This run uses the IHP SG13G2 PDK with a modified .lib file. The gates' delay, capacitance and power values were changed, so the results differ from those of the original IHP SG13G2. The other PDK files (.lef, .gds, wire RC) are unchanged.

`src/rtl/vga_timing_pkg.sv`:
```
// Shared VGA timing constants and the coordinate type used by the renderers.
// The sync-alignment depth applies only when VGA_SYNC_ALIGN_EN is defined.
package vga_timing_pkg;

  localparam int H_ACTIVE = 640;
  localparam int H_FP     = 16;
  localparam int H_SYNC   = 96;
  localparam int H_BP     = 48;
  localparam int V_ACTIVE = 480;
  localparam int V_FP     = 10;
  localparam int V_SYNC   = 2;
  localparam int V_BP     = 33;

  localparam int H_TOTAL = H_ACTIVE + H_FP + H_SYNC + H_BP;
  localparam int V_TOTAL = V_ACTIVE + V_FP + V_SYNC + V_BP;

  // Renderer latency: one synchronous ROM read plus one colour output register.
  localparam int SYNC_ALIGN_DEPTH = 2;

  typedef logic [9:0] coord_t;

endpackage

```
`src/rtl/vga_timing_gen_delay_line.sv`:
```
// vga_delay_line: a DEPTH-stage shift register whose stages all reset to RST_VAL.
// It is used to delay hs/vs so they stay aligned with the renderer pipeline.
module vga_delay_line #(
  parameter int               WIDTH   = 1,
  parameter int               DEPTH   = 2,
  parameter logic [WIDTH-1:0] RST_VAL = '0
) (
  input  logic             vga_clk,
  input  logic             reset_n,
  input  logic [WIDTH-1:0] d,
  output logic [WIDTH-1:0] q
);

  logic [WIDTH-1:0] stage [DEPTH];

  always_ff @(posedge vga_clk) begin
    if (!reset_n) begin
      for (int i = 0; i < DEPTH; i++) stage[i] <= RST_VAL;
    end else begin
      stage[0] <= d;
      for (int i = 1; i < DEPTH; i++) stage[i] <= stage[i-1];
    end
  end

  assign q = stage[DEPTH-1];

endmodule

```
`src/rtl/vga_timing_gen.sv`:
```
// Free-running VGA pixel timing generator: DrawX/DrawY, blank, hs/vs, strobes, frame count.
// Define VGA_SYNC_ALIGN_EN to delay hs/vs by SYNC_ALIGN_DEPTH clocks to match the renderers.
module vga_timing_gen
  import vga_timing_pkg::*;
#(
  parameter int H_ACTIVE    = vga_timing_pkg::H_ACTIVE,
  parameter int H_FP        = vga_timing_pkg::H_FP,
  parameter int H_SYNC      = vga_timing_pkg::H_SYNC,
  parameter int H_BP        = vga_timing_pkg::H_BP,
  parameter int V_ACTIVE    = vga_timing_pkg::V_ACTIVE,
  parameter int V_FP        = vga_timing_pkg::V_FP,
  parameter int V_SYNC      = vga_timing_pkg::V_SYNC,
  parameter int V_BP        = vga_timing_pkg::V_BP,
  parameter int FRAME_CNT_W = 8
) (
  input  logic                   vga_clk,
  input  logic                   reset_n,
  output coord_t                 DrawX,
  output coord_t                 DrawY,
  output logic                   blank,
  output logic                   hs,
  output logic                   vs,
  output logic                   line_start,
  output logic                   frame_start,
  output logic [FRAME_CNT_W-1:0] frame_cnt
);

  localparam int H_TOTAL = H_ACTIVE + H_FP + H_SYNC + H_BP;
  localparam int V_TOTAL = V_ACTIVE + V_FP + V_SYNC + V_BP;

  localparam coord_t H_LAST   = coord_t'(H_TOTAL - 1);
  localparam coord_t V_LAST   = coord_t'(V_TOTAL - 1);
  localparam coord_t H_ACT    = coord_t'(H_ACTIVE);
  localparam coord_t V_ACT    = coord_t'(V_ACTIVE);
  localparam coord_t HS_START = coord_t'(H_ACTIVE + H_FP);
  localparam coord_t HS_END   = coord_t'(H_ACTIVE + H_FP + H_SYNC);
  localparam coord_t VS_START = coord_t'(V_ACTIVE + V_FP);
  localparam coord_t VS_END   = coord_t'(V_ACTIVE + V_FP + V_SYNC);

  if (H_TOTAL > 1024 || V_TOTAL > 1024) begin : g_bad_timing
    $error("vga_timing_gen: H_TOTAL/V_TOTAL exceed the 10-bit coordinate range");
  end

  coord_t                 hc, vc, hc_n, vc_n;
  logic [FRAME_CNT_W-1:0] fc_n;
  logic                   h_wrap, v_wrap;
  logic                   hs_r, vs_r, hs_n, vs_n, blank_n, ls_n, fs_n;

  // All registered outputs are decoded from the next-state counters so they
  // describe the same (hc,vc) that DrawX/DrawY show in the following cycle.
  always_comb begin
    h_wrap  = (hc == H_LAST);
    v_wrap  = (vc == V_LAST);
    hc_n    = h_wrap ? '0 : hc + 1'b1;
    vc_n    = vc;
    fc_n    = frame_cnt;
    if (h_wrap) begin
      vc_n = v_wrap ? '0 : vc + 1'b1;
      if (v_wrap) fc_n = frame_cnt + 1'b1;
    end
    hs_n    = !((hc_n >= HS_START) && (hc_n < HS_END));
    vs_n    = !((vc_n >= VS_START) && (vc_n < VS_END));
    blank_n = (hc_n < H_ACT) && (vc_n < V_ACT);
    ls_n    = (hc_n == '0);
    fs_n    = (hc_n == '0) && (vc_n == '0);
  end

  // No handshake: the block free-runs and consumers sample every cycle.
  always_ff @(posedge vga_clk) begin
    if (!reset_n) begin
      hc          <= '0;
      vc          <= '0;
      frame_cnt   <= '0;
      hs_r        <= 1'b1;
      vs_r        <= 1'b1;
      blank       <= 1'b0;
      line_start  <= 1'b0;
      frame_start <= 1'b0;
    end else begin
      hc          <= hc_n;
      vc          <= vc_n;
      frame_cnt   <= fc_n;
      hs_r        <= hs_n;
      vs_r        <= vs_n;
      blank       <= blank_n;
      line_start  <= ls_n;
      frame_start <= fs_n;
    end
  end

  assign DrawX = hc;
  assign DrawY = vc;

`ifdef VGA_SYNC_ALIGN_EN
  logic [1:0] sync_dly;

  vga_delay_line #(
    .WIDTH  (2),
    .DEPTH  (SYNC_ALIGN_DEPTH),
    .RST_VAL(2'b11)
  ) u_sync_dly (
    .vga_clk(vga_clk),
    .reset_n(reset_n),
    .d      ({hs_r, vs_r}),
    .q      (sync_dly)
  );

  assign hs = sync_dly[1];
  assign vs = sync_dly[0];
`else
  assign hs = hs_r;
  assign vs = vs_r;
`endif

endmodule

```
`config.mk`:
```
export PLATFORM = ihp-sg13g2
export DESIGN_NAME = vga_timing_gen
export DESIGN_NICKNAME = d
export VERILOG_FILES = /design/src/rtl/vga_timing_pkg.sv /design/src/rtl/vga_timing_gen_delay_line.sv /design/src/rtl/vga_timing_gen.sv
export SDC_FILE = /design/constraint.sdc
export NUM_CORES = 1
export LEC_CHECK = 0
export BUFFER_PORTS_ARGS = -buffer_cell sg13g2_buf_4
export CAP_MARGIN = 10
export CELL_PAD_IN_SITES_DETAIL_PLACEMENT = 0
export CELL_PAD_IN_SITES_GLOBAL_PLACEMENT = 1
export CORE_UTILIZATION = 25
export CTS_CLUSTER_DIAMETER = 80
export DETAILED_ROUTE_END_ITERATION = 16
export LIB_FILES = /design/modified/sg13g2_stdcell_typ_1p20V_25C.lib
export PLACE_DENSITY_LB_ADDON = 0.1
export SKIP_LAST_GASP = 1
export SLEW_MARGIN = 10
export SYNTH_ARGS = -nofsm -noshare
export SYNTH_HDL_FRONTEND = slang
export SYNTH_SLANG_ARGS = --single-unit
export TNS_END_PERCENT = 10
```
`constraint.sdc`:
```
create_clock -name vga_clk -period 5.35 [get_ports vga_clk]
set_clock_uncertainty 0.2 [all_clocks]
set_input_delay 0 -clock vga_clk [delete_from_list [all_inputs] [get_ports vga_clk]]
set_output_delay 0 -clock vga_clk [all_outputs]
set_load 0.03 [all_outputs]
```
`ihp-sg13g2_excerpts/config.mk`:
```
# From ihp-sg13g2/config.mk (excerpt)
# A value set with ?= is a default, which the design's own settings replace.
export DONT_USE_CELLS += \
sg13g2_lgcp_1 \
sg13g2_sighold \
sg13g2_slgcp_1 \
sg13g2_dfrbp_2
export MIN_ROUTING_LAYER    ?= Metal2
export MAX_ROUTING_LAYER    ?= Metal5
```
`ihp-sg13g2_excerpts/tech.lef`:
```
# From ihp-sg13g2/lef/sg13g2_tech.lef (excerpt)
LAYER Metal2
  TYPE ROUTING ;
  DIRECTION VERTICAL ;
  PITCH 0.48 ;
  WIDTH 0.20 ;
END Metal2
LAYER Metal3
  TYPE ROUTING ;
  DIRECTION HORIZONTAL ;
  PITCH 0.42 ;
  WIDTH 0.20 ;
END Metal3
LAYER Metal4
  TYPE ROUTING ;
  DIRECTION VERTICAL ;
  PITCH 0.48 ;
  WIDTH 0.20 ;
END Metal4
LAYER Metal5
  TYPE ROUTING ;
  DIRECTION HORIZONTAL ;
  PITCH 0.42 ;
  WIDTH 0.20 ;
END Metal5
# From ihp-sg13g2/lef/sg13g2_stdcell.lef (excerpt)
SITE CoreSite
  CLASS CORE ;
  SIZE 0.48 BY 3.78 ;
END CoreSite
```
`ihp-sg13g2_excerpts/setRC.tcl`:
```
# From ihp-sg13g2/setRC.tcl (excerpt)
# Resistance in kohm and capacitance in pF, per um of wire. Final timing uses extracted values instead.
set_layer_rc -layer Metal2 -resistance 2.53519E-03 -capacitance 1.69121E-04
set_layer_rc -layer Metal3 -resistance 1.54329E-03 -capacitance 1.82832E-04
set_layer_rc -layer Metal4 -resistance 6.31424E-04 -capacitance 1.66454E-04
set_layer_rc -layer Metal5 -resistance 6.84051E-04 -capacitance 8.57431E-05
set_wire_rc -signal -resistance 2.07259E-03 -capacitance 1.73072E-04
set_wire_rc -clock -resistance 2.48603E-03 -capacitance 1.44812E-04
```
`ihp-sg13g2_excerpts/modified/cells.lib`:
```
/* modified .lib: these are not the original PDK's values */
/* An excerpt, not the whole library; the values are the modified ones that the flow read. Cells:
   for some kinds of gate, the type with the most total area after synthesis of the first run. It
   also covers part of the worst setup path after layout of the first run. Some of that path's arcs
   have their delay table, with only the index points near the path's slews and loads. Further
   tables are examples, with their first few index points only. Other cells, attributes and tables
   are omitted. */
/* /design/modified/sg13g2_stdcell_typ_1p20V_25C.lib (modified) */
library (sg13g2_stdcell_typ_1p20V_25C) {
  delay_model : table_lookup;
  capacitive_load_unit (1,pf);
  leakage_power_unit : "1pW";
  time_unit : "1ns";
  voltage_unit : "1V";
  input_threshold_pct_fall : 50;
  input_threshold_pct_rise : 50;
  nom_voltage : 1.2;
  output_threshold_pct_fall : 50;
  output_threshold_pct_rise : 50;
  slew_lower_threshold_pct_fall : 20;
  slew_lower_threshold_pct_rise : 20;
  slew_upper_threshold_pct_fall : 80;
  slew_upper_threshold_pct_rise : 80;
  power_lut_template (POWER_7x7ds1) {
    variable_1 : input_transition_time;
    variable_2 : total_output_net_capacitance;
  }
  lu_table_template (TIMING_DELAY_7x7ds1) {
    variable_1 : input_net_transition;
    variable_2 : total_output_net_capacitance;
  }
  power_lut_template (passive_POWER_7x1ds1) {
    variable_1 : input_transition_time;
  }
  cell (sg13g2_a21oi_1) {
    area : 9.072;
    cell_leakage_power : 83.5682;
    pin (Y) {
      direction : "output";
      function : "!((A1*A2)+B1)";
      timing () {
        related_pin : "A1";
        timing_sense : negative_unate;
        timing_type : combinational;
        cell_rise (TIMING_DELAY_7x7ds1) {
          index_1 ("0.0186, 0.0966, 0.174");
          index_2 ("0.001, 0.0234, 0.039");
          values ( \
            "0.0370591, 0.141175, 0.212301", \
            "0.0573918, 0.166818, 0.238279", \
            "0.0685219, 0.188377, 0.260747" \
          );
        }
      }
    }
    pin (A1) {
      direction : "input";
      capacitance : 0.00418935;
      rise_capacitance : 0.00415043;
      fall_capacitance : 0.00422827;
    }
    pin (A2) {
      direction : "input";
      capacitance : 0.00423879;
      rise_capacitance : 0.00430319;
      fall_capacitance : 0.00417439;
    }
    pin (B1) {
      direction : "input";
      capacitance : 0.00400082;
      rise_capacitance : 0.00409883;
      fall_capacitance : 0.00390283;
    }
  }
  cell (sg13g2_and2_1) {
    area : 9.072;
    cell_leakage_power : 119.721;
    pin (X) {
      direction : "output";
      function : "(A*B)";
      timing () {
        related_pin : "A";
        timing_sense : positive_unate;
        timing_type : combinational;
        cell_rise (TIMING_DELAY_7x7ds1) {
          index_1 ("0.0186, 0.0966, 0.174");
          index_2 ("0.001, 0.0234");
          values ( \
            "0.0696124, 0.141836", \
            "0.103412, 0.176657", \
            "0.125592, 0.199705" \
          );
        }
      }
      internal_power () {
        related_pin : "B";
        rise_power (POWER_7x7ds1) {
          index_1 ("0.0186, 0.0966, 0.174");
          index_2 ("0.001, 0.0234");
          values ( \
            "0.00723111, 0.00760355", \
            "0.00700298, 0.00733637", \
            "0.00696142, 0.00723933" \
          );
        }
      }
    }
    pin (A) {
      direction : "input";
      capacitance : 0.00272054;
      rise_capacitance : 0.00272248;
      fall_capacitance : 0.00271859;
    }
    pin (B) {
      direction : "input";
      capacitance : 0.00271365;
      rise_capacitance : 0.00277077;
      fall_capacitance : 0.00265653;
    }
  }
  cell (sg13g2_buf_1) {
    area : 7.2576;
    cell_leakage_power : 92.6663;
    pin (X) {
      direction : "output";
      function : "A";
      timing () {
        related_pin : "A";
        timing_sense : positive_unate;
        timing_type : combinational;
        cell_fall (TIMING_DELAY_7x7ds1) {
          index_1 ("0.0186, 0.0966, 0.174");
          index_2 ("0.0234, 0.039, 0.0648");
          values ( \
            "0.139179, 0.184178, 0.258217", \
            "0.183355, 0.22844, 0.302537", \
            "0.210869, 0.256093, 0.330388" \
          );
        }
      }
    }
    pin (A) {
      direction : "input";
      capacitance : 0.00298767;
      rise_capacitance : 0.0030264;
      fall_capacitance : 0.00294895;
    }
  }
  cell (sg13g2_dfrbpq_1) {
    area : 48.9888;
    cell_leakage_power : 265.468;
    pin (Q) {
      direction : "output";
      function : "IQ";
      timing () {
        related_pin : "CLK";
        timing_sense : non_unate;
        timing_type : rising_edge;
        cell_rise (TIMING_DELAY_7x7ds1) {
          index_1 ("0.0186, 0.0966, 0.174");
          index_2 ("0.0234, 0.039, 0.0648");
          values ( \
            "0.243712, 0.291359, 0.370416", \
            "0.285672, 0.333447, 0.412111", \
            "0.313775, 0.361538, 0.440189" \
          );
        }
      }
    }
    pin (CLK) {
      direction : "input";
      capacitance : 0.00360058;
      rise_capacitance : 0.00386016;
      fall_capacitance : 0.00329775;
      internal_power () {
        rise_power (passive_POWER_7x1ds1) {
          index_1 ("0.0186, 0.0966, 0.174");
          values ( \
            "0.00706995, 0.00682272, 0.00683962" \
          );
        }
      }
    }
    pin (D) {
      direction : "input";
      capacitance : 0.00184551;
      rise_capacitance : 0.00183239;
      fall_capacitance : 0.00185864;
    }
    pin (RESET_B) {
      direction : "input";
      capacitance : 0.00661266;
      rise_capacitance : 0.00662557;
      fall_capacitance : 0.00660189;
    }
    ff (IQ,IQN) {
      clear : "RESET_B'";
      clocked_on : "CLK";
      next_state : "D";
    }
  }
  cell (sg13g2_inv_1) {
    area : 5.4432;
    cell_leakage_power : 28.3514;
    pin (Y) {
      direction : "output";
      function : "!(A)";
      timing () {
        related_pin : "A";
        timing_sense : negative_unate;
        timing_type : combinational;
        cell_rise (TIMING_DELAY_7x7ds1) {
          index_1 ("0.0186, 0.0966");
          index_2 ("0.001, 0.0234");
          values ( \
            "0.0211816, 0.0874438", \
            "0.0410284, 0.1312" \
          );
        }
      }
    }
    pin (A) {
      direction : "input";
      capacitance : 0.00332624;
      rise_capacitance : 0.00338627;
      fall_capacitance : 0.00326622;
    }
  }
  cell (sg13g2_mux2_1) {
    area : 18.144;
    cell_leakage_power : 184.754;
    pin (X) {
      direction : "output";
      function : "(!S*A0)+(S*A1)";
      timing () {
        related_pin : "A0";
        timing_sense : positive_unate;
        timing_type : combinational;
        cell_rise (TIMING_DELAY_7x7ds1) {
          index_1 ("0.0186, 0.0966");
          index_2 ("0.001, 0.0234");
          values ( \
            "0.0567666, 0.107509", \
            "0.0822841, 0.133266" \
          );
        }
      }
    }
    pin (A0) {
      direction : "input";
      capacitance : 0.00319763;
      rise_capacitance : 0.00324646;
      fall_capacitance : 0.00314879;
    }
    pin (A1) {
      direction : "input";
      capacitance : 0.0033173;
      rise_capacitance : 0.00336594;
      fall_capacitance : 0.00326867;
    }
    pin (S) {
      direction : "input";
      capacitance : 0.00580786;
      rise_capacitance : 0.00586108;
      fall_capacitance : 0.00575463;
    }
  }
  cell (sg13g2_nand3_1) {
    area : 9.072;
    cell_leakage_power : 37.4895;
    pin (Y) {
      direction : "output";
      function : "!(A*B*C)";
    }
    pin (A) {
      direction : "input";
      capacitance : 0.00383009;
      rise_capacitance : 0.00387793;
      fall_capacitance : 0.00378225;
    }
    pin (B) {
      direction : "input";
      capacitance : 0.00400262;
      rise_capacitance : 0.00414283;
      fall_capacitance : 0.00386241;
    }
    pin (C) {
      direction : "input";
      capacitance : 0.0039623;
      rise_capacitance : 0.00412333;
      fall_capacitance : 0.00380126;
    }
  }
  cell (sg13g2_nand4_1) {
    area : 10.8864;
    pin (Y) {
      direction : "output";
      function : "!(A*B*C*D)";
      timing () {
        related_pin : "A";
        timing_sense : negative_unate;
        timing_type : combinational;
        cell_fall (TIMING_DELAY_7x7ds1) {
          index_1 ("0.0966, 0.174, 0.3294");
          index_2 ("0.0234, 0.039");
          values ( \
            "0.366521, 0.533752", \
            "0.411733, 0.580017", \
            "0.493441, 0.670096" \
          );
        }
      }
    }
    pin (A) {
      direction : "input";
      capacitance : 0.00381847;
      rise_capacitance : 0.00386029;
      fall_capacitance : 0.00377664;
    }
    pin (B) {
      direction : "input";
      capacitance : 0.00400375;
      rise_capacitance : 0.00413228;
      fall_capacitance : 0.00387521;
    }
    pin (C) {
      direction : "input";
      capacitance : 0.00402866;
      rise_capacitance : 0.0041741;
      fall_capacitance : 0.00388323;
    }
    pin (D) {
      direction : "input";
      capacitance : 0.00398912;
      rise_capacitance : 0.00415129;
      fall_capacitance : 0.00382697;
    }
  }
  cell (sg13g2_nor2_1) {
    area : 7.2576;
    cell_leakage_power : 74.6312;
    pin (Y) {
      direction : "output";
      function : "!(A+B)";
      internal_power () {
        related_pin : "B";
        rise_power (POWER_7x7ds1) {
          index_1 ("0.0186, 0.0966");
          index_2 ("0.001, 0.0234");
          values ( \
            "0.00167468, 0.00198792", \
            "0.00161214, 0.00179802" \
          );
        }
      }
    }
    pin (A) {
      direction : "input";
      capacitance : 0.00337515;
      rise_capacitance : 0.00334352;
      fall_capacitance : 0.00340679;
    }
    pin (B) {
      direction : "input";
      capacitance : 0.00324016;
      rise_capacitance : 0.00332197;
      fall_capacitance : 0.00315833;
    }
  }
  cell (sg13g2_nor4_1) {
    area : 10.8864;
    pin (Y) {
      direction : "output";
      function : "!(A+B+C+D)";
      timing () {
        related_pin : "A";
        timing_sense : negative_unate;
        timing_type : combinational;
        cell_fall (TIMING_DELAY_7x7ds1) {
          index_1 ("0.0966, 0.174, 0.3294, 0.6408");
          index_2 ("0.001, 0.0234, 0.039");
          values ( \
            "0.0601298, 0.124137, 0.15916", \
            "0.0802188, 0.1595, 0.199602", \
            "0.108272, 0.213858, 0.263701", \
            "0.146533, 0.293605, 0.361307" \
          );
        }
      }
      timing () {
        related_pin : "B";
        timing_sense : negative_unate;
        timing_type : combinational;
        cell_rise (TIMING_DELAY_7x7ds1) {
          index_1 ("0.0966, 0.174, 0.3294");
          index_2 ("0.001, 0.0234");
          values ( \
            "0.127873, 0.379861", \
            "0.143627, 0.399604", \
            "0.16585, 0.437295" \
          );
        }
      }
    }
    pin (A) {
      direction : "input";
      capacitance : 0.00331529;
      rise_capacitance : 0.00327716;
      fall_capacitance : 0.00335341;
    }
    pin (B) {
      direction : "input";
      capacitance : 0.00333333;
      rise_capacitance : 0.0033232;
      fall_capacitance : 0.00334345;
    }
    pin (C) {
      direction : "input";
      capacitance : 0.00329929;
      rise_capacitance : 0.00331465;
      fall_capacitance : 0.00328391;
    }
    pin (D) {
      direction : "input";
      capacitance : 0.00314417;
      rise_capacitance : 0.00324615;
      fall_capacitance : 0.00304221;
    }
  }
  cell (sg13g2_o21ai_1) {
    area : 9.072;
    cell_leakage_power : 60.7872;
    pin (Y) {
      direction : "output";
      function : "!((A1+A2)*B1)";
      timing () {
        related_pin : "A1";
        timing_sense : negative_unate;
        timing_type : combinational;
        cell_rise (TIMING_DELAY_7x7ds1) {
          index_1 ("0.0186, 0.0966");
          index_2 ("0.001, 0.0234, 0.039");
          values ( \
            "0.062831, 0.210209, 0.311125", \
            "0.0896274, 0.24067, 0.341852" \
          );
        }
      }
    }
    pin (A1) {
      direction : "input";
      capacitance : 0.00424815;
      rise_capacitance : 0.00436487;
      fall_capacitance : 0.00413144;
    }
    pin (A2) {
      direction : "input";
      capacitance : 0.00420916;
      rise_capacitance : 0.0044447;
      fall_capacitance : 0.00397361;
    }
    pin (B1) {
      direction : "input";
      capacitance : 0.00404413;
      rise_capacitance : 0.00415752;
      fall_capacitance : 0.00393075;
    }
  }
  cell (sg13g2_or4_1) {
    area : 14.5152;
    cell_leakage_power : 59.5723;
    pin (X) {
      direction : "output";
      function : "(A+B+C+D)";
      timing () {
        related_pin : "B";
        timing_sense : positive_unate;
        timing_type : combinational;
        cell_fall (TIMING_DELAY_7x7ds1) {
          index_1 ("0.174, 0.3294, 0.6408");
          index_2 ("0.001, 0.0234, 0.039");
          values ( \
            "0.200338, 0.277514, 0.314169", \
            "0.227381, 0.307148, 0.344373", \
            "0.265977, 0.350878, 0.38909" \
          );
        }
      }
    }
    pin (A) {
      direction : "input";
      capacitance : 0.00251021;
      rise_capacitance : 0.00252299;
      fall_capacitance : 0.00249744;
    }
    pin (B) {
      direction : "input";
      capacitance : 0.00242224;
      rise_capacitance : 0.00245628;
      fall_capacitance : 0.0023882;
    }
    pin (C) {
      direction : "input";
      capacitance : 0.00239046;
      rise_capacitance : 0.00243991;
      fall_capacitance : 0.00234102;
    }
    pin (D) {
      direction : "input";
      capacitance : 0.00231082;
      rise_capacitance : 0.00241197;
      fall_capacitance : 0.00220967;
    }
  }
  cell (sg13g2_tiehi) {
    area : 7.2576;
    cell_leakage_power : 23.8071;
    pin (L_HI) {
      direction : "output";
      function : "1";
    }
  }
  cell (sg13g2_xnor2_1) {
    area : 14.5152;
    cell_leakage_power : 83.7498;
    pin (Y) {
      direction : "output";
      function : "!(A^B)";
      timing () {
        related_pin : "A";
        timing_sense : non_unate;
        timing_type : combinational;
        cell_rise (TIMING_DELAY_7x7ds1) {
          index_1 ("0.0186, 0.0966");
          index_2 ("0.001, 0.0234");
          values ( \
            "0.0435169, 0.149132", \
            "0.0655502, 0.174866" \
          );
        }
      }
    }
    pin (A) {
      direction : "input";
      capacitance : 0.00775807;
      rise_capacitance : 0.00780387;
      fall_capacitance : 0.00771227;
    }
    pin (B) {
      direction : "input";
      capacitance : 0.00702187;
      rise_capacitance : 0.00705126;
      fall_capacitance : 0.00699247;
    }
  }
}
```
Results with the modified .lib:
# ---- Cells and area after synthesis of the first run, for the excerpt's cell types
# cell_type count total_area_um2
set synth_cell_usage {}
lappend synth_cell_usage {dfrbpq_1 33 1616.6}
lappend synth_cell_usage {nor2_1 26 188.7}
lappend synth_cell_usage {and2_1 15 136.1}
lappend synth_cell_usage {xnor2_1 8 116.1}
lappend synth_cell_usage {a21oi_1 12 108.9}
lappend synth_cell_usage {mux2_1 6 108.9}
lappend synth_cell_usage {nand3_1 10 90.7}
lappend synth_cell_usage {nand4_1 8 87.1}
lappend synth_cell_usage {or4_1 4 58.1}
lappend synth_cell_usage {nor4_1 4 43.5}
lappend synth_cell_usage {inv_1 7 38.1}
lappend synth_cell_usage {buf_1 5 36.3}
lappend synth_cell_usage {o21ai_1 3 27.2}
lappend synth_cell_usage {tiehi 1 7.3}
lappend synth_cell_usage {{other types (17)} 53 633.2}
lappend synth_cell_usage {total 195 3296.8}

# ---- Worst setup path after layout of the first run, arc by arc
# With extracted wires. A load is pins plus wire; the timer also models wire resistance, so a delay can differ from the table's value at that load.
dict set report layout_path_start {
  kind {register to register}
  launch_clock_arrival_ns 0.3370
}
# cell_type pins edge_in_out wire_delay_in_ns in_slew_ns output_load_pF cell_delay_ns
set layout_path_arcs {}
lappend layout_path_arcs {dfrbpq_1 {CLK to Q} {rise to rise} 0.0000 0.0609 0.0417 0.3221}
lappend layout_path_arcs {nand4_1 {A to Y} {rise to fall} 0.0004 0.1914 0.0239 0.4260}
lappend layout_path_arcs {or4_1 {B to X} {fall to fall} 0.0007 0.4013 0.0131 0.2800}
lappend layout_path_arcs {buf_1 {A to X} {fall to fall} 0.0000 0.0691 0.0439 0.2261}
lappend layout_path_arcs {nor3_1 {A to Y} {fall to rise} 0.0008 0.1815 0.0158 0.2403}
lappend layout_path_arcs {nor4_1 {A to Y} {rise to fall} 0.0002 0.2261 0.0210 0.1681}
lappend layout_path_arcs {nor4_1 {B to Y} {fall to rise} 0.0002 0.1178 0.0039 0.1652}
dict set report layout_capture {
  arrival_time_ns 2.1670
  required_ns 5.3311
  slack_ns 3.1641
}

Results with the modified .lib:
==> results.toml, run 1 <==
[synth]
synth_area_leaders = "dfrbpq_1 49%, nor2_1 5.7%, and2_1 4.1%"
synth_compound_area_frac = 0.0616
synth_cell_types = 31
ys.flop_type = "dfrbpq_1"
synth_mux_area_frac = 0.0330
synth_comb_area_leader = "simple AND/OR/NAND/NOR gates"
synthXorXnorAreaFrac = 0.0660
yosysMostFrequentCell = "dfrbpq_1"
ys_top_cells_by_count = "33 x dfrbpq_1, 26 x nor2_1, 15 x and2_1, 12 x a21oi_1, 11 x nand2_1"
synthSimpleGateAreaFrac = 0.307
ys_seq_area_frac = 0.490
synth_top_area_cell = "dfrbpq_1"
syn_area_per_cell_um2 = 16.9
synthCells = 195
syn_area_mm2 = 0.00330
synth_seq_cells = 33
ys_warn_count = 1
yosys.area.top_type_share = 0.490

[power]
fin_total_pwr_w = 0.000381
p_leak_nw = 245
ir_drop_uv = 803
cellPowerDensity_mw_per_mm2 = 90.9

[worst_hold_path]
hp-class = "flop to flop"

[finish]
final-instance-count-excl-fill = 276
num_antenna_cells = 0
nets = 273
syn2layout_area_growth_pct = 27.1
finalInstanceArea_mm2 = 0.00419
drive_gt1_frac = 0.192

[job]
maxCapViolCount = 0

[setup_path]
worstPathRequired_ns = 5.33
worst-setup-path-type = "flop to flop"
endpoint_kind = "flop"
start_kind = "flop"
cp_max_fo = 8
arrival_ns = 2.17

[route]
avgRoutedWirePerCell_um = 24.4
wl_metal3_um = 3070
vias = 1527
drtIter0Drc = 54
top_layer = "Metal4"
routed_via_density = 5.53
drc = 0
wl_um = 6730
wl_metal4_um = 82
drtPass1Iterations = 4
wl_metal2_um = 3580
ant_nets = 0

[global_routing]
gr-usage-all-layers = 0.0446
grt_pass1_wl_um = 10700
grt_max_degree = 9
grt_pass1_vias = 1637
grt_overflow = 0
antenna_found_initial = 0

[timing]
tightest_slew_ns = 0.572
setup_violations = 0
final_hold_viol_count = 0
drv_fanout = 0
period_minus_slack_ns = 2.19
whs_ns = 0.161
fmax_mhz = 457
min_period_over_period = 0.409
maxSlewHeadroom = 0.772
setup_tns_ns = 0
timing.final.max_slew_violations = 0
rsz0062_at_grt = "false"

[place]
hpwl_um = 5180
place.gp.congestion = 0.467
dp.cells = 259
io_buffer_count = 34
place_area_mm2 = 0.00398

[clocking]
clk_pin_slew_ns = 0.06
cts.sinks = 33
h-tree-depth = 3
clockBufferDepth = 2
cts_setup_buffers = 0
numCtsBuffers = 9
cts_tree = "done"
clk_latency_ns = 0.34
root_buffer = "buf_4"

[floorplan]
initial_core_util = 0.254
die_w_um = 150
fp-row-count = 30
die_area_mm2 = 0.0225
pin_count = 35
tap_cells = 0
chipHeight_um = 150
core_area_mm2 = 0.0130

[status]
outcome = "complete, no violations"
-- power breakdown --
group | internal [W] | total [W] | switching (W)
registers | 0.000212 | 0.000214 | 0.00000241
clock network | 0.0000742 | 0.000153 | 0.0000788
logic | 0.00000373 | 0.0000135 | 0.00000975
total | 0.000290 | 0.000381 | 0.0000909
-- flip-flops by register name (all words and copies together), names as in the netlist --
| name | flops |
|---|---|
| DrawX | 10 |
| DrawY | 10 |
| frame_cnt | 8 |
| blank | 1 |
| frame_start | 1 |
| hs | 1 |
| line_start | 1 |
| vs | 1 |
-- final timing paths --
check                                   from            to  slack [ns]  cells past startpoint
worst max-delay path                DrawX[0]   frame_start        3.16                      6
worst min-delay path            frame_cnt[7]  frame_cnt[7]        0.16                      2
worst max register to register      DrawX[0]   frame_start        3.16                      6
worst min register to register  frame_cnt[7]  frame_cnt[7]        0.16                      2
-- worst max-delay path: stages, from the launching register on --
cell and delay, ns:
dfrbpq_1 0.32, nand4_1 0.43, or4_1 0.28, buf_1 0.23, nor3_1 0.24, nor4_1 0.17
nor4_1 0.17
-- what timing repair did --
item,CTS,global route
resized for setup,0,0
hold endpoints to repair,16,0
setup endpoints to repair,0,0
hold buffers,1,0
-- layout make-up --
| type | count | area (um2) |
|---|---|---|
| fill | 870 | 8760 |
| sequential | 33 | 1620 |
| multi-input combinational | 145 | 1540 |
| timing repair buffer | 42 | 561 |
| tie | 33 | 240 |
| clock buffer | 16 | 194 |
| inverter | 7 | 38.1 |
-- kinds of logic after synthesis --
kind of cell / count (synthesis)
AO/OA/AOI/OAI: 20
AND/OR/NAND/NOR: 104
buffers and inverters: 16
other: 1
flip-flops: 33
XOR/XNOR: 15
multiplexers: 6
-- layer usage --
metal / track usage / up-vias
Metal1: - / 832
Metal2: 0.112 / 676
Metal3: 0.0708 / 19
Metal4: 0.000620 / 0
Metal5: 0 / -
-- cell usage in the layout, fill, tap and decap left out --
| cell type | Yosys | final |
|---|---|---|
| xnor2_1 | 8 | 8 |
| nand2_1 | 11 | 11 |
| a21o_1 | 3 | 3 |
| or2_1 | 2 | 2 |
| nor4_1 | 4 | 4 |
| a21oi_1 | 12 | 12 |
| inv_1 | 7 | 7 |
| tiehi | 1 | 33 |
| nor3_2 | 1 | 1 |
| xor2_1 | 7 | 7 |
| mux2_1 | 6 | 6 |
| buf_4 | 1 | 43 |
| buf_1 | 5 | 7 |
| or4_1 | 4 | 4 |
| nand3b_1 | 2 | 2 |
| and3_1 | 4 | 4 |
| nor2_1 | 26 | 26 |
| buf_2 | 2 | 7 |
| nand4_1 | 8 | 8 |
| a221oi_1 | 2 | 2 |
| or3_1 | 3 | 3 |
| and4_1 | 5 | 5 |
| dfrbpq_1 | 33 | 33 |
| nand3_1 | 10 | 10 |
| nand2b_1 | 1 | 1 |
| nor2b_1 | 1 | 1 |
| dlygate4sd3_1 | 0 | 1 |
| and2_1 | 15 | 15 |
| nor3_1 | 5 | 5 |
| o21ai_1 | 3 | 3 |
| nor4_2 | 2 | 2 |
-- through the flow --
step	utilization	worst slack, ns
CTS	0.324	3.10
floorplan	-	3.50
detailed placement	0.307	3.13
global placement	0.307	3.16
finish	0.324	3.16
global route	0.324	2.98
Note: power is estimated with default switching activity, not from simulation.
==> inputs of run 2 (changes only) <==
==> constraint.sdc (replaced) <==
create_clock -name vga_clk -period 1.9 [get_ports vga_clk]
set_clock_uncertainty 0.2 [all_clocks]
set_input_delay 0 -clock vga_clk [delete_from_list [all_inputs] [get_ports vga_clk]]
set_output_delay 0 -clock vga_clk [all_outputs]
set_load 0.03 [all_outputs]
Results with the modified .lib:
==> run 2 against run 1 <==
  * Register-to-register slack worse by 3.0 ns
  * Clock power grew to 2.8 times the previous value
  * Utilization is 1.2 points higher
  * Hold slack worse by 0.0093 ns
  * Clock-buffer cell count stayed put
  * Critical path depth stayed put
  * Design area is 3.8% higher
  * Setup slack worse by 3.0 ns
  * Non-clock buffer count is 18 higher
  * Power grew to 2.8 times the previous value
  * Cell count is 6.5% higher
  * Critical path type unchanged
  * Critical endpoint unchanged
  * Largest cell class unchanged
  * Highest routed layer unchanged
==> results.toml, run 2 (same netlist as run 1, synthesis figures left out) <==
[status]
outcome = "complete, no violations"

[job]
maxCapViolCount = 0

[timing]
tightest_slew_ns = 0.349
setup_violations = 0
layout_setup_ws_ns = 0.143
drv_fanout = 0
timing.final.max_slew_violations = 0
final_hold_viol_count = 0
setup_tns_ns = 0
fmax_mhz = 569
maxSlewHeadroom = 0.861
whs_ns = 0.152
period_minus_slack_ns = 1.76
min_period_over_period = 0.925
rsz0062_at_grt = "true"

[place]
place.gp.congestion = 0.471
place_area_mm2 = 0.00409
hpwl_um = 5350
io_buffer_count = 34
pre_cts_ws_ns = -0.0658

[power]
cellPowerDensity_mw_per_mm2 = 246
ir_drop_uv = 2290
p_leak_nw = 242

[setup_path]
crit_chain = "nand4_1 > buf_4 > or4_1 > nor3_1 > nor4_1 > nor4_1"
arrival_ns = 1.71
cp_common_cell = "nor4_1"
cpMaxStageDelayCell = "dfrbpq_1"
cp_max_fo = 6
slowest_delay_ns = 0.27
endpoint_kind = "flop"
worst-setup-path-type = "flop to flop"
crit_start = "DrawX[3]"
worstPathRequired_ns = 1.86
r2r-start = "DrawX[3]"
start_kind = "flop"

[worst_hold_path]
worstHoldStart = "frame_cnt[7]"
hp-class = "flop to flop"

[global_routing]
grt_max_degree = 9
gr-usage-all-layers = 0.0463
grt_pass1_vias = 1673
grt_overflow = 0
antenna_found_initial = 0
grt_pass1_wl_um = 11200
grt_busiest_layer = "Metal2"
gr-usage-metal4 = 0
use_metal3 = 0.0727
grt_util_metal2 = 0.117

[finish]
finalInstanceArea_mm2 = 0.00435
final_cell_mix = "45 x buf_4, 33 x dfrbpq_1, 33 x tiehi"
final_common_cell = "buf_4"
nets = 291
syn2layout_area_growth_pct = 32.0
drive_gt1_frac = 0.197
num_antenna_cells = 0
final_util = 0.336

[route]
ant_nets = 0
wl_um = 6930
drtPass1Iterations = 4
routed_via_density = 5.28
vias = 1552
avgRoutedWirePerCell_um = 23.6
drtIter0Drc = 92
drc = 0

[floorplan]
fp-row-count = 30
core_area_mm2 = 0.0130
initial_core_util = 0.254
pin_count = 35
tap_cells = 0
die_w_um = 150
die_area_mm2 = 0.0225
chipHeight_um = 150

[clocking]
clk_pin_slew_ns = 0.06
numCtsBuffers = 9
cts.sinks = 33
root_buffer = "buf_4"
h-tree-depth = 3
clk_latency_ns = 0.33
cts_tree = "done"
clockBufferDepth = 2
==> run 2: cell count changes in the layout (fill, tap and decap cells not counted), sizes merged <==
cell  before  now
buf       57   75
==> run 2: final cells by class <==
cell class / instances / area (um2)
clock buffers: 16 / 194
fillers: 883 / 8600
inverters: 7 / 38.1
multi-input cells: 145 / 1550
flip-flops and latches: 33 / 1620
tie cells: 33 / 240
repair buffers: 60 / 709
==> run 2: path summary, 6_finish.rpt <==
path	end	slack, ns	cells past startpoint
setup / recovery	frame_start	0.14	6
hold / removal	frame_cnt[7]	0.15	2
setup reg to reg	frame_start	0.14	6
hold reg to reg	frame_cnt[7]	0.15	2
==> run 2: worst max-delay path: cells and delay by family (launching register included) <==
family        cells  cell delay [ns]
buf+inv           1             0.17
flops             1             0.27
simple gates      5             0.94
==> run 2: stage by stage <==
stage | instances | power (W)
floorplan | 227 | 0.000636
global placement | 274 | 0.000654
detailed placement | 274 | 0.000654
CTS | 292 | 0.00109
global route | 294 | 0.00114
finish | 294 | 0.00107
==> run 2: report_power, final <==
group           total, W  internal, W  switching [W]
clock           0.000428     0.000209       0.000219
combinational  0.0000442    0.0000117      0.0000324
sequential      0.000600     0.000597     0.00000294
total            0.00107     0.000817       0.000254
==> run 2: timing repair <==
action | CTS | global route
setup buffers | 1 | 2
gates resized for setup | 1 | 1
pin swaps | 1 | 1
endpoints found under the hold margin | 17 | 0
setup endpoints to repair | 2 | 13
hold buffers | 1 | 0
==> run 2: per-layer routing <==
| metal | vias up | routed length [um] |
|---|---|---|
| Metal5 | - | 0 |
| Metal4 | 0 | 95 |
| Metal3 | 15 | 3120 |
| Metal2 | 669 | 3720 |
| Metal1 | 868 | - |
==> inputs of run 3 (changes only) <==
--- a/config.mk
+++ b/config.mk
@@ -5,8 +5,9 @@
 export SDC_FILE = /design/constraint.sdc
 export NUM_CORES = 1
 export LEC_CHECK = 0
+export ABC_AREA = 1
 export BUFFER_PORTS_ARGS = -buffer_cell sg13g2_buf_4
-export CAP_MARGIN = 10
+export CAP_MARGIN = 5
 export CELL_PAD_IN_SITES_DETAIL_PLACEMENT = 0
 export CELL_PAD_IN_SITES_GLOBAL_PLACEMENT = 1
 export CORE_UTILIZATION = 25
Results with the modified .lib:
==> run 3 against run 2 <==
  * The flow now finishes with violations (negative setup slack)
  * Setup slack worse by 0.20 ns
  * Hold slack worse by 0.0016 ns
  * Cell count is 15% higher
  * Global-route usage is 0.070 points lower
  * Combinational power is 7.9% lower
  * Synthesized cell count is 8.7% higher
  * Register-to-register slack worse by 0.20 ns
  * Sequential power hardly changed
  * Utilization is 2.9 points higher
  * Power is 0.92% lower
  * Fmax is 10% lower
  * Sequential share of layout area is 0.61 points lower
==> results.toml, run 3 <==
[floorplan]
pin_count = 35
initial_core_util = 0.256
fp-row-count = 29
die_w_um = 147
core_area_mm2 = 0.0122
tap_cells = 0
die_area_mm2 = 0.0215
chipHeight_um = 147

[timing]
timing.final.max_slew_violations = 0
fmax_mhz = 512
setup_tns_ns = -0.169
layout_setup_ws_ns = -0.0539
min_period_over_period = 1.03
final_hold_viol_count = 0
tightest_slew_ns = 0.298
maxSlewHeadroom = 0.881
drv_fanout = 0
period_minus_slack_ns = 1.95
rsz0062_at_grt = "true"
setup_violations = 7

[finish]
num_antenna_cells = 0
final_cell_mix = "43 x buf_4, 41 x nor2_1, 41 x buf_1"
final_common_cell = "buf_4"
syn2layout_area_growth_pct = 42.5
nets = 336
drive_gt1_frac = 0.245

[setup_path]
slowest_delay_ns = 0.23
arrival_ns = 1.96
crit_start = "DrawX[0]"
cp_max_fo = 5
cpMaxStageDelayCell = "dfrbpq_2"
crit_chain = "nand2_2 > nor4_2 > nand2_2 > buf_2 > buf_2 > nor2_2 > inv_2 > nor3_2 > nand2_2 > nor3_2 > buf_1 > nor3_2"
worst-setup-path-type = "flop to flop"
start_kind = "flop"
endpoint_kind = "flop"
r2r-start = "DrawX[0]"
worstPathRequired_ns = 1.91

[global_routing]
grt_max_degree = 9
grt_pass1_wl_um = 10600
gr-usage-all-layers = 0.0456
grt_overflow = 0
antenna_found_initial = 0
grt_pass1_vias = 1743

[synth]
syn_area_per_cell_um2 = 14.7
synth_area_leaders = "dfrbpq_1 52%, nor2_1 10%, nor3_1 8.7%"
ys_warn_count = 1
synth_cell_types = 22
synth_seq_cells = 33
ys.flop_type = "dfrbpq_1"
ys_seq_area_frac = 0.518
syn_area_mm2 = 0.00312
synthCells = 212
yosysMostFrequentCell = "nor2_1"
ys_top_cells_by_count = "43 x nor2_1, 37 x inv_1, 33 x dfrbpq_1, 30 x nor3_1"
yosys.area.top_type_share = 0.518
synth_top_area_cell = "dfrbpq_1"

[job]
maxCapViolCount = 0

[place]
io_buffer_count = 34
pre_cts_ws_ns = -0.0692
hpwl_um = 5210
place.gp.congestion = 0.470

[clocking]
clk_pin_slew_ns = 0.06
h-tree-depth = 3
root_buffer = "buf_4"
cts.sinks = 33
numCtsBuffers = 9
clk_latency_ns = 0.33
clockBufferDepth = 2
cts_tree = "done"

[status]
outcome = "finished with violations"
violations = "negative setup slack"

[route]
avgRoutedWirePerCell_um = 18.9
routed_via_density = 4.68
wl_um = 6420
drtIter0Drc = 57
drtPass1Iterations = 4
ant_nets = 0
vias = 1586
drc = 0

[power]
p_leak_nw = 221
cellPowerDensity_mw_per_mm2 = 239
ir_drop_uv = 2040

[worst_hold_path]
hp-class = "input pin to flop"
worstHoldStart = "reset_n"
## run 3: final timing paths
check / depth (start not counted) / end / slack (ns)
min reg2reg: 2 / frame_cnt[6] / 0.17
max reg2reg: 12 / frame_cnt[4] / -0.05
min: 4 / DrawX[1] / 0.15
max: 12 / frame_cnt[4] / -0.05
## run 3: area by class of cell
type	instances	area, um2
fillers	834	7760
flip-flops and latches	33	1630
multi-input cells	138	1320
repair buffers	82	862
tie cells	33	240
inverters	37	205
clock buffers	16	194
## run 3: metrics by stage
stage,util,power [W],hold WS (ns),instances,cell area (um2)
2_1_floorplan,-,0.000634,-0.110,244,3360
6_report,0.364,0.00106,0.150,339,4450
3_5_place_dp,0.337,0.000649,-0.00822,313,4110
4_1_cts,0.361,0.00108,0.135,338,4400
3_3_place_gp,0.337,0.000649,-0.00293,313,4110
5_1_grt,0.364,0.00112,0.134,339,4450
## run 3: critical path: cells and delay by family (launching register included)
kind / cells / cell delay (ns)
buffers and inverters: 4 / 0.47
AND/OR/NAND/NOR: 8 / 0.93
flip-flops: 1 / 0.23
## run 3: report_power, final
group,internal [W],total (W),switching (W)
Sequential,0.000597,0.000600,0.00000215
Clock,0.000209,0.000422,0.000213
Combinational,0.0000116,0.0000407,0.0000291
Total,0.000818,0.00106,0.000244
## run 3: logic make-up (layout without fill, tap and decap cells)
family | Yosys count | after routing | share of synthesized area
other cells | 1 | 33 | 0.00232
xor+xnor | 7 | 7 | 0.0325
compound gates | 16 | 16 | 0.0465
buf+inv | 40 | 135 | 0.0715
simple gates | 115 | 115 | 0.329
flops | 33 | 33 | 0.518
## run 3: routing by layer
layer / share of wire / vias up / track usage / wire length, um
Metal5: 0 / - / 0 / 0
Metal4: 0.00093 / 0 / 0 / 6
Metal3: 0.43 / 4 / 0.0692 / 2790
Metal2: 0.57 / 660 / 0.119 / 3630
Metal1: - / 922 / - / -
## run 3: timing repair
action | 4_1_cts | 5_1_grt
setup buffers | 8 | 2
endpoints found under the hold margin | 4 | 0
setup endpoints to repair | 3 | 12
hold buffers | 1 | 0
pin swaps | 7 | 14
cloned | 0 | 0
gates resized for setup | 8 | 9
